===== config.mk =====
export PLATFORM = asap7
export DESIGN_NAME = uart_tx_arbiter
export DESIGN_NICKNAME = d
export VERILOG_FILES = /design/src/rtl/uart_pkg.sv /design/src/rtl/rr_priority_select.sv /design/src/rtl/uart_tx_arbiter.sv
export SDC_FILE = /design/constraint.sdc
export NUM_CORES = 1
export LEC_CHECK = 0
export BUFFER_PORTS_ARGS = -buffer_cell BUFx2_ASAP7_75t_R
export CAP_MARGIN = 20
export CORE_MARGIN = 1.2
export CORE_UTILIZATION = 52
export CORNER = BC
export DETAILED_ROUTE_END_ITERATION = 10
export PLACE_DENSITY = 0.94
export SLEW_MARGIN = 5
export SYNTH_ARGS = -nofsm -noshare
export SYNTH_HDL_FRONTEND = slang
export SYNTH_SLANG_ARGS = --single-unit

===== constraint.sdc =====
# times in ps, capacitances in fF
create_clock -name clk -period 320 [get_ports clk]
set_input_delay 0 -clock clk [delete_from_list [all_inputs] [get_ports clk]]
set_output_delay 0 -clock clk [all_outputs]
set_load 0.5 [all_outputs]

===== src/rtl/uart_pkg.sv =====
// Shared UART-side types: byte width and the tx arbiter state encoding.
package uart_pkg;

    localparam int unsigned UART_DATA_W = 8;

    typedef enum logic [0:0] {
        ARB_IDLE,
        ARB_GRANT
    } arbState_t;

endpackage


===== src/rtl/rr_priority_select.sv =====
// Combinational round-robin pick: first set request bit after lastOwner, wrapping modulo N.
module rr_priority_select #(
    parameter int unsigned N = 4,
    localparam int unsigned IDX_W = (N > 1) ? $clog2(N) : 1
) (
    input  logic [N-1:0]     req,
    input  logic [IDX_W-1:0] lastOwner,
    output logic [N-1:0]     winner
);

    logic             found;
    logic [IDX_W-1:0] idx;

    // Walk lastOwner+1 .. lastOwner+N so lastOwner itself is checked last.
    always_comb begin
        winner = '0;
        found  = 1'b0;
        idx    = '0;
        for (int unsigned k = 1; k <= N; k++) begin
            idx = IDX_W'((32'(lastOwner) + k) % N);
            if (!found && req[idx]) begin
                winner[idx] = 1'b1;
                found       = 1'b1;
            end
        end
    end

endmodule


===== src/rtl/uart_tx_arbiter.sv =====
// Round-robin arbiter sharing one uartTx between NUM_REQ byte-stream requesters.
// A grant is held for a whole packet (reqLast) or until MAX_BURST bytes have moved.
module uart_tx_arbiter
    import uart_pkg::*;
#(
    parameter int unsigned NUM_REQ   = 4,
    parameter int unsigned MAX_BURST = 16
) (
    input  logic                           clk,
    input  logic                           rst,
    input  logic [NUM_REQ-1:0]             reqValid,
    input  logic [NUM_REQ*UART_DATA_W-1:0] reqData,
    input  logic [NUM_REQ-1:0]             reqLast,
    output logic [NUM_REQ-1:0]             reqReady,
    output logic [NUM_REQ-1:0]             grant,
    output logic                           busy,
    output logic [UART_DATA_W-1:0]         txDataIn,
    output logic                           txWrite,
    input  logic                           txFull
);

    localparam int unsigned IDX_W = $clog2(NUM_REQ);
    localparam int unsigned CNT_W = $clog2(MAX_BURST + 1);

    arbState_t               state;
    logic [IDX_W-1:0]        lastOwner;
    logic [IDX_W-1:0]        ownerIdx;
    logic [IDX_W-1:0]        winIdx;
    logic [NUM_REQ-1:0]      winner;
    logic [CNT_W-1:0]        burstCnt;
    logic [UART_DATA_W-1:0]  selData;
    logic                    selLast;
    logic                    releaseNow;

    rr_priority_select #(
        .N (NUM_REQ)
    ) u_rrSelect (
        .req       (reqValid),
        .lastOwner (lastOwner),
        .winner    (winner)
    );

    // Encode the one-hot winner so the owner can be remembered for the next rotation.
    always_comb begin
        winIdx = '0;
        for (int i = 0; i < NUM_REQ; i++) begin
            if (winner[i]) begin
                winIdx = IDX_W'(i);
            end
        end
    end

    // Mux the granted requester's byte and last flag.
    always_comb begin
        selData = '0;
        selLast = 1'b0;
        for (int i = 0; i < NUM_REQ; i++) begin
            if (grant[i]) begin
                selData = reqData[i*UART_DATA_W +: UART_DATA_W];
                selLast = reqLast[i];
            end
        end
    end

    // Handshake is combinational on txFull so a byte can move the cycle full drops;
    // rst gates it so a reset mid-packet never leaks a write.
    assign reqReady   = (!rst && (state == ARB_GRANT) && !txFull) ? grant : '0;
    assign txWrite    = |(reqValid & reqReady);
    assign txDataIn   = txWrite ? selData : '0;
    assign releaseNow = selLast || ((32'(burstCnt) + 32'd1) == MAX_BURST);

    always_ff @(posedge clk) begin
        if (rst) begin
            state     <= ARB_IDLE;
            grant     <= '0;
            busy      <= 1'b0;
            burstCnt  <= '0;
            ownerIdx  <= '0;
            lastOwner <= IDX_W'(NUM_REQ - 1);
        end else begin
            case (state)
                ARB_IDLE: begin
                    if (|reqValid) begin
                        grant    <= winner;
                        ownerIdx <= winIdx;
                        busy     <= 1'b1;
                        state    <= ARB_GRANT;
                    end
                end
                ARB_GRANT: begin
                    if (txWrite) begin
                        if (releaseNow) begin
                            lastOwner <= ownerIdx;
                            grant     <= '0;
                            busy      <= 1'b0;
                            burstCnt  <= '0;
                            state     <= ARB_IDLE;
                        end else begin
                            burstCnt <= burstCnt + CNT_W'(1);
                        end
                    end
                end
                default: begin
                    state <= ARB_IDLE;
                end
            endcase
        end
    end

endmodule


==> run metrics, run 1 <==
status complete, no violations; Max Cap Viol 0; vias in the first global route 1,641; Routed Antenna Nets 0; WP buf/inv 3; Tmin final 275 ps; Max FO, Critical Path 12; # diodes 0; clk slew on worst S/H paths 20 ps; r2r setup slk 71 ps; period utilization 86.0%; Initial Util 57.0%; gr usage total 8.02%; pwr dens 7900 nW/um2; cell count after synthesis 151; Slew @ Worst Pin 69.3 ps; GR Layer Usage M4 2.56%; Area Growth Syn to Fin 30.9%; Synth area leaders DFFHQNx1 (25%), OA21x2 (8.1%), OA211x2 (7.3%); Port Buffer Count 60; crit path from grant[3]$_SDFFE_PP0P_; worst skew pair latency 32 ps; crit-path leading delay family buffers and inverters; crit path kind reg2out; Reg2Reg Launch Point grant[3]$_SDFFE_PP0P_; cell row count 20; kind of end point of the critical path output pin; Core Util, Final 74.6%; area share of the largest cell type after synthesis 24.8%; Clk Tree Root Cell BUFx2; Ys Warns 1; CTS H-tree lvls 1; register area 4.37 um2; initial drt markers 24; sequential fraction of the synthesis area 24.8%; DR WL/cell 1.80 um; fill count 148; Lkg Pwr 14.6 nW; M3 Use GR 15.9%; Cell Count, Final, Fillers Out 249; Synth cell types 31; DRC 0; Slew Viols, Final 0; die extent in x 8.22 um; Avg Synthesized Cell Area 0.117 um2; first-pass GRT wire length 719 um; ys async rst share 0%; register bit total from synthesis 15; TritonRoute pass-1 iters 4; CTS tree built; top post-synthesis cells by count DFFHQNx1 (15), AND2x2 (14), OA21x2 (14); crit path cell chain INVx1, AO22x1, OAI21x1, INVx1, OA21x2, BUFx2; Nets 253; Slew headroom 78.3%; Clock Sinks 15; Final setup viols 0; Mapped Nets 194; routability congestion estimate 0.499; most common cell in the netlist DFFHQNx1; Fin. Hold Viols 0; RSZ-0062 raised after global routing no; crit-path max cell delay 62 ps; placed cells 240; Max Buffers Root-to-Sink 2; Achievable Freq 3.63 GHz; die span in y 8.22 um; post-CTS sizing 0; crit path DAT 275 ps; Synth Flop Type DFFHQNx1; total negative slack 0 ps; pin count of the biggest net entering global routing 16; post-synth design cell area 17.6 um2; hpwl dp 375 um; Crit-path slowest cell DFFHQNx1; Core ar. 30.9 um2; Die Area 67.6 um2; total vias in the final route 1,688; HP Start reqValid[3]; Req. time, crit path 320 ps; Pwr Total 182 uW; # IOs 61; Hold Crit Class in2reg; area of the multi-input gates 11.6 um2; ratio of cells with drive above 1 in the final layout 57.4%; critical path launch point type register; skew final 2.21 ps; grt peak-use layer M2; total grt overflow 0; CTS Buf Count 3; most frequent CP cell INVx1; biggest area consumer among synthesized cells DFFHQNx1; peak supply drop 6.21 mV; DP Worst Slack 67.6 ps; GR Layer Usage M2 17.7%; Final WS setup 44.7 ps; WL final 449 um; Vias/cell 6.78
-- worst paths after layout --
kind	depth (start not counted)	end
min	3	grant[3]$_SDFFE_PP0P_
max reg2reg	6	burstCnt[3]$_SDFFE_PP0P_
max	6	txDataIn[5]
min reg2reg	2	burstCnt[4]$_SDFFE_PP0P_
-- placed cells by master, fill, tap and decap left out, types with 5 or more instances in the layout --
cell type  count
BUFx2         68
AO21x1        10
NOR2x1        11
AND2x2        14
AND3x1         5
DFFHQNx1      15
AO221x1        8
INVx1         13
OA211x2       11
OA21x2        14
OAI21x1        5
-- flip-flops by register name, indices dropped and copies added (netlist names) --
register	flops
burstCnt	5
lastOwner	2
grant	4
ownerIdx	2
busy	1
state	1
-- kinds of logic (layout without fill, tap and decap cells) --
group / count (synthesis) / count (layout) / share of synthesized area (%)
and+or+nand+nor: 46 / 46 / 23.8
buffers and inverters: 26 / 84 / 9.19
DFF: 15 / 15 / 24.8
AOI/OAI and AO/OA: 64 / 64 / 42.2
-- per-layer routing --
layer / routed length (um) / vias up
M6: 0 / 0
M3: 209 / 152
M5: 31 / 0
M7: 0 / -
M4: 56 / 31
M1: - / 668
M2: 153 / 837
-- worst register-to-register path, delay by kind of cell (launching register included) --
kind            cells  stage delay [ps]
simple gates        1               30
flops               1               60
compound gates      3               69
buf+inv             2               85
-- metrics by stage --
step / hold WS [ps] / cell area (um2)
4_1_cts: 4.55 / 23.1
3_3_place_gp: 22.6 / 22.2
3_5_place_dp: 22.7 / 22.2
6_report: 5.09 / 23.1
2_1_floorplan: 7.48 / 17.6
5_1_grt: 4.70 / 23.1
-- area by class of cell --
| cell class | count | area share, % |
|---|---|---|
| Multi-Input combinational cell | 110 | 50.4 |
| Sequential cell | 15 | 19.0 |
| Timing Repair Buffer | 65 | 20.6 |
| Clock buffer | 4 | 1.96 |
| Inverter | 15 | 3.04 |
| Tap cell | 40 | 5.06 |
-- power by group --
group	total (mW)	switching (mW)	leakage, nW	internal, mW
clock	0.0573	0.0236	0.359	0.0337
combinational	0.0486	0.0207	11.8	0.0279
sequential	0.0764	0.00315	2.36	0.0732
total	0.182	0.0474	14.6	0.135
-- timing repair --
action	in CTS	in global routing
hold buffers	5	0
setup buffers	0	0
endpoints found under the hold margin	3	0
Note: power is estimated with default switching activity, not from simulation.
==> inputs of run 2 (changes only) <==
--- a/config.mk
+++ b/config.mk
@@ -8,11 +8,13 @@
 export BUFFER_PORTS_ARGS = -buffer_cell BUFx2_ASAP7_75t_R
 export CAP_MARGIN = 20
 export CORE_MARGIN = 1.2
-export CORE_UTILIZATION = 52
+export CORE_UTILIZATION = 53
 export CORNER = BC
 export DETAILED_ROUTE_END_ITERATION = 10
-export PLACE_DENSITY = 0.94
+export PLACE_DENSITY = 0.95
 export SLEW_MARGIN = 5
 export SYNTH_ARGS = -nofsm -noshare
 export SYNTH_HDL_FRONTEND = slang
+export SYNTH_HIERARCHICAL = 1
+export SYNTH_MINIMUM_KEEP_SIZE = 0
 export SYNTH_SLANG_ARGS = --single-unit
==> run metrics, run 2 <==
Final WS setup 45.7 ps (was 44.7 ps); biggest area consumer among synthesized cells DFFHQNx1 (unchanged); Avg Synthesized Cell Area 0.115 um2 (was 0.117 um2); CTS Buf Count 3 (unchanged); placed cells 253 (was 240); biggest regs burstCnt (5), grant (4) (unchanged); Req. time, crit path 320 ps (about the same); r2r setup slk 74 ps (was 71 ps); Mapped Nets 205 (was 194); Pwr Total 172 uW (was 182 uW); WL final 428 um (was 449 um); Core ar. 33.1 um2 (was 30.9 um2); Cell Count, Final, Fillers Out 259 (was 249); crit path cell chain INVx1, AO22x1, OAI21x1, INVx1, AND2x2, BUFx2 (was INVx1, AO22x1, OAI21x1, INVx1, OA21x2, BUFx2); cell row count 21 (was 20); RSZ-0062 raised after global routing no (unchanged); Tmin final 274 ps (was 275 ps); total vias in the final route 1,712 (was 1,688); die extent in x 8.32 um (was 8.22 um); Achievable Freq 3.65 GHz (was 3.63 GHz); skew final 2.35 ps (was 2.21 ps); crit-path max cell delay 62 ps (about the same); Initial Util 56.1% (was 57.0%); Die Area 69.2 um2 (was 67.6 um2); Int Pwr 122 uW (was 135 uW); Top reg by flops burstCnt (unchanged); Fin. Hold Viols 0 (unchanged); WP buf/inv 3 (unchanged); Slew Viols, Final 0 (unchanged); Synth Flop Type DFFHQNx1 (unchanged); Slew @ Worst Pin 67.2 ps (was 69.3 ps); sequential fraction of the synthesis area 23.6% (was 24.8%); peak supply drop 5.37 mV (was 6.21 mV); post-synth design cell area 18.6 um2 (was 17.6 um2); period utilization 85.7% (was 86.0%); commonest cells after routing, fill and taps aside BUFx2 (66), AND2x2 (20), INVx1 (19) (was BUFx2 (68), DFFHQNx1 (15), AND2x2 (14), OA21x2 (14), INVx1 (13)); cts hold-fix bufs 2 (was 5); Vias/cell 6.61 (was 6.78); Ys Warns 33 (was 1); # diodes 0 (unchanged); Crit-path slowest cell DFFHQNx1 (unchanged); most frequent CP cell INVx1 (unchanged); Max Cap Viol 0 (unchanged); Clock Sinks 15 (unchanged); register bit total from synthesis 15 (unchanged); critical path launch point type register (unchanged); Final setup viols 0 (unchanged); CTS H-tree lvls 1 (unchanged); routability congestion estimate 0.522 (was 0.499); Slew headroom 79.0% (was 78.3%); Lkg Pwr 14.6 nW (about the same); first-pass GRT wire length 687 um (was 719 um); ratio of cells with drive above 1 in the final layout 51.6% (was 57.4%); Nets 261 (was 253); CTS tree built (unchanged); most common cell after layout, fill and taps aside BUFx2 (unchanged); Cell Area, Placed 23.0 um2 (was 22.2 um2); die span in y 8.32 um (was 8.22 um); DP Worst Slack 72.0 ps (was 67.6 ps); kind of end point of the critical path output pin (unchanged); Synth cell types 30 (was 31); final instance area 23.5 um2 (was 23.1 um2); max reg flops 5 (unchanged); # IOs 61 (unchanged); Clk Tree Root Cell BUFx2 (unchanged); ys async rst share 0% (unchanged); crit-path leading delay family buffers and inverters (unchanged); Hold Crit Class in2reg (unchanged); Clk pwr share 23.2% (was 31.4%); total negative slack 0 ps (unchanged); Max Buffers Root-to-Sink 2 (unchanged); pwr dens 7320 nW/um2 (was 7900 nW/um2); Area Growth Syn to Fin 26.5% (was 30.9%); DRC 0 (unchanged); pin count of the biggest net entering global routing 16 (unchanged); vias in the first global route 1,663 (was 1,641); crit path DAT 274 ps (was 275 ps); top post-synthesis cells by count AND2x2 (20), INVx1 (19), AO21x1 (18) (was DFFHQNx1 (15), AND2x2 (14), OA21x2 (14)); crit path kind reg2out (unchanged); DR WL/cell 1.65 um (was 1.80 um); Core Util, Final 71.0% (was 74.6%); Synth area leaders DFFHQNx1 (24%), AND2x2 (9.4%), AO21x1 (8.5%) (was DFFHQNx1 (25%), OA21x2 (8.1%), OA211x2 (7.3%)); most common cell in the netlist AND2x2 (was DFFHQNx1); switching power 49.5 uW (was 47.4 uW); cell count after synthesis 162 (was 151); total grt overflow 0 (unchanged); TritonRoute pass-1 iters 4 (unchanged); worst hold slack 8.16 ps (was 5.09 ps); Max FO, Critical Path 12 (unchanged); post-CTS sizing 0 (unchanged); worst skew pair latency 32 ps (about the same); initial drt markers 51 (was 24); Combinational Power Share 32.5% (was 26.7%); postcts setup bufs 0 (unchanged); area share of the largest cell type after synthesis 23.6% (was 24.8%); clk slew on worst S/H paths 20 ps (about the same); gr usage total 7.72% (was 8.02%); Seq pwr share 44.3% (was 41.9%); hpwl dp 363 um (was 375 um); Sw Share 28.8% (was 26.0%); status complete, no violations (unchanged); Routed Antenna Nets 0 (unchanged); Port Buffer Count 60 (unchanged)
[run 2: cell types whose count changed after synthesis, moves of 2 or more]
cell / change
AO21x1: +8
OA21x2: -7
AND2x2: +6
INVx1: +6
BUFx6f: +3
AND4x2: -2
AO32x1: +2
AOI211x1: -2
BUFx2: -2
NOR2x1: -2
NOR3x1: +2
OR2x2: -2
[run 2: power by group through the flow]
| stage | sequential, mW | combinational, mW | clock [mW] |
|---|---|---|---|
| finish | 0.0761 | 0.0559 | 0.0398 |
| detailed placement | 0.0788 | 0.0551 | 0 |
| CTS | 0.0761 | 0.0558 | 0.0401 |
| global placement | 0.0787 | 0.0549 | 0 |
| floorplan | 0.0775 | 0.0402 | 0 |
| global route | 0.0763 | 0.0585 | 0.0415 |
[run 2: layout make-up]
class	instances	area, um2
fillers	165	9.59
flip-flops and latches	15	4.37
repair buffers	62	4.52
multi-input cells	115	12.1
well taps	42	1.22
clock buffers	4	0.292
inverters	21	0.962
[run 2: worst paths after layout]
| check | startpoint | end | cells past startpoint |
|---|---|---|---|
| worst min-delay path | reqValid[1] | grant[1]$_SDFFE_PP0P_ | 3 |
| worst max-delay path | grant[3]$_SDFFE_PP0P_ | txDataIn[7] | 6 |
| worst max register to register | grant[3]$_SDFFE_PP0P_ | burstCnt[3]$_SDFFE_PP0P_ | 6 |
| worst min register to register | ownerIdx[1]$_SDFFE_PP0P_ | lastOwner[1]$_SDFFE_PP1P_ | 3 |
[run 2: kinds of logic (layout without fill, tap and decap cells)]
kind of cell,count (synthesis),count (layout),share of synthesized area (%)
flip-flops,15,15,23.6
buffers and inverters,32,87,11.2
AND/OR/NAND/NOR,51,51,26.4
AO/OA/AOI/OAI,64,64,38.8
[run 2: worst reg2reg max path, delay by kind of cell, from the launching register on]
| family | cells | stage delay, ps |
|---|---|---|
| compound gates | 3 | 70 |
| buf+inv | 2 | 81 |
| flops | 1 | 60 |
| simple gates | 1 | 28 |
[run 2: metal layers]
layer	wire, um	vias to the layer above	track usage [%]
M4	44	50	3.26
M5	44	0	5.14
M7	0	-	0
M2	143	835	15.6
M6	0	0	0
M3	196	134	14.3
M1	-	693	-
==> inputs of run 3 (changes only) <==
--- a/config.mk
+++ b/config.mk
@@ -8,8 +8,9 @@
 export BUFFER_PORTS_ARGS = -buffer_cell BUFx2_ASAP7_75t_R
 export CAP_MARGIN = 20
 export CORE_MARGIN = 1.2
-export CORE_UTILIZATION = 53
+export CORE_UTILIZATION = 55
 export CORNER = BC
+export CTS_BUF_LIST = BUFx2_ASAP7_75t_R BUFx4_ASAP7_75t_R BUFx8_ASAP7_75t_R
 export DETAILED_ROUTE_END_ITERATION = 10
 export PLACE_DENSITY = 0.95
 export SLEW_MARGIN = 5
==> run metrics, run 3 (synthesis gave the netlist of run 2 again) <==
pwr dens 7320 nW/um2 (about the same); Crit Reg-Reg Endpoint burstCnt[3]$_SDFFE_PP0P_ (unchanged); Cell Count, Final, Fillers Out 257 (was 259); CTS tree built (unchanged); DRC 0 (unchanged); Clk pwr share 22.8% (was 23.2%); period utilization 86.2% (was 85.7%); Worst Hold Depth 3 (unchanged); die span in y 8.21 um (was 8.32 um); Tmin final 276 ps (was 274 ps); Sw Share 28.6% (was 28.8%); CTS H-tree lvls 1 (unchanged); M3 wire len 221 um (was 196 um); cell row count 20 (was 21); Max FO, Critical Path 12 (unchanged); TritonRoute pass-1 iters 3 (was 4); Crit-path slowest cell DFFHQNx1 (unchanged); Vias/cell 6.71 (was 6.61); critical path launch point type register (unchanged); r2r setup slk 73 ps (was 74 ps); crit path kind reg2out (unchanged); Seq pwr share 44.4% (was 44.3%); Final WS setup 44.2 ps (was 45.7 ps); crit-path max cell delay 61 ps (was 62 ps); first-pass GRT wire length 732 um (was 687 um); Worst R2R Path Depth 6 (unchanged); Slew headroom 78.7% (was 79.0%); # diodes 0 (unchanged); max reg flops 5 (unchanged); Achievable Freq 3.63 GHz (was 3.65 GHz); Pwr Total 171 uW (was 172 uW); total vias in the final route 1,724 (was 1,712); switching power 49.1 uW (was 49.5 uW); gr usage total 8.46% (was 7.72%); Max Buffers Root-to-Sink 2 (unchanged); peak supply drop 5.44 mV (was 5.37 mV); Hold Crit Class in2reg (unchanged); Area Growth Syn to Fin 26.2% (was 26.5%); CTS Buf Count 3 (unchanged); Top reg by flops burstCnt (unchanged); hpwl dp 380 um (was 363 um); most common cell after layout, fill and taps aside BUFx2 (unchanged); Die Area 67.4 um2 (was 69.2 um2); Combinational Power Share 32.7% (was 32.5%); DRT M2 WL 131 um (was 143 um); post-CTS sizing 0 (unchanged); total grt overflow 0 (unchanged); kind of end point of the critical path output pin (unchanged); Lkg Pwr 14.6 nW (unchanged); Clock Sinks 15 (unchanged); pin count of the biggest net entering global routing 16 (unchanged); commonest cells after routing, fill and taps aside BUFx2 (66), AND2x2 (20), INVx1 (19) (unchanged); DP Worst Slack 71.8 ps (was 72.0 ps); Fin. Hold Viols 0 (unchanged); Max Cap Viol 0 (unchanged); Req. time, crit path 320 ps (about the same); die extent in x 8.21 um (was 8.32 um); # IOs 61 (unchanged); Port Buffer Count 60 (unchanged); worst skew pair latency 32 ps (about the same); DR WL/cell 1.75 um (was 1.65 um); Slew @ Worst Pin 68.0 ps (was 67.2 ps); Core ar. 30.9 um2 (was 33.1 um2); Final setup viols 0 (unchanged); Clk Tree Root Cell BUFx2 (unchanged); Slew Viols, Final 0 (unchanged); routability congestion estimate 0.557 (was 0.522); Int Pwr 122 uW (about the same); HP Start reqValid[1] (unchanged); Initial Util 60.0% (was 56.1%); ratio of cells with drive above 1 in the final layout 51.6% (unchanged); M4 wire len 44 um (unchanged); clk slew on worst S/H paths 19 ps (was 20 ps); status complete, no violations (unchanged); initial drt markers 47 (was 51); skew final 2.09 ps (was 2.35 ps); vias in the first global route 1,692 (was 1,663); crit path DAT 276 ps (was 274 ps); biggest regs burstCnt (5), grant (4) (unchanged); Routed Antenna Nets 0 (unchanged); most frequent CP cell INVx1 (unchanged); Reg2Reg Launch Point grant[3]$_SDFFE_PP0P_ (unchanged); worst hold endpoint grant[1]$_SDFFE_PP0P_ (unchanged); crit path cell chain INVx1, AO22x1, OAI21x1, INVx1, AND2x2, BUFx2 (unchanged); placed cells 251 (was 253); Nets 261 (unchanged); RSZ-0062 raised after global routing no (unchanged); WL final 450 um (was 428 um); total negative slack 0 ps (unchanged)
[run 3: cell counts in the layout (fill, tap and decap cells not counted)]
No cell type changed its count.
[run 3: cell type report]
class	count	area, um2
Inverter	21	0.962
Clock buffer	4	0.292
Timing Repair Buffer	62	4.52
Tap cell	40	1.17
Fill cell	172	7.49
Multi-Input combinational cell	115	12.1
Sequential cell	15	4.37
[run 3: through the flow]
stage | utilization, % | hold WS, ps | cell area (um2)
after floorplan | - | 7.48 | 18.6
final | 75.8 | 8.81 | 23.4
after global routing | 75.8 | 8.49 | 23.4
after detailed placement | 74.3 | 23.9 | 23.0
after CTS | 75.8 | 7.03 | 23.4
after global placement | 74.3 | 22.9 | 23.0
[run 3: power by group through the flow]
stage	clock network, mW	logic [mW]	registers, mW
floorplan	0	0.0402	0.0775
global placement	0	0.0546	0.0787
detailed placement	0	0.0553	0.0788
CTS	0.0401	0.0560	0.0761
global route	0.0421	0.0588	0.0763
finish	0.0391	0.0561	0.0762
[run 3: critical path: cells and delay by family (launching register included)]
family	cells	cell delay, ps
buf+inv	3	89
flops	1	61
compound gates	2	63
simple gates	1	27
[run 3: how the worst max path moves through the flow]
stage,from,to,slack [ps],depth (start not counted)
2_1_floorplan,state$_SDFF_PP0_,burstCnt[0]$_SDFFE_PP0P_,140,7
3_3_place_gp,grant[3]$_SDFFE_PP0P_,burstCnt[3]$_SDFFE_PP0P_,80,6
3_5_place_dp,grant[3]$_SDFFE_PP0P_,burstCnt[3]$_SDFFE_PP0P_,72,6
4_1_cts,grant[3]$_SDFFE_PP0P_,txDataIn[6],45,6
5_1_grt,grant[3]$_SDFFE_PP0P_,txDataIn[6],28,6
6_report,grant[3]$_SDFFE_PP0P_,txDataIn[6],44,6
[run 3: timing repair]
item	in CTS	in global routing
hold buffers	2	0
hold endpoints to repair	1	0
setup buffers	0	0
[run 3: metal layers]
metal	vias to the layer above	share of wire, %	track usage (%)
M1	693	-	-
M2	837	29	16.0
M3	139	49	16.4
M4	55	9.8	2.98
M5	0	12	6.44
M6	0	0	0
M7	-	0	0
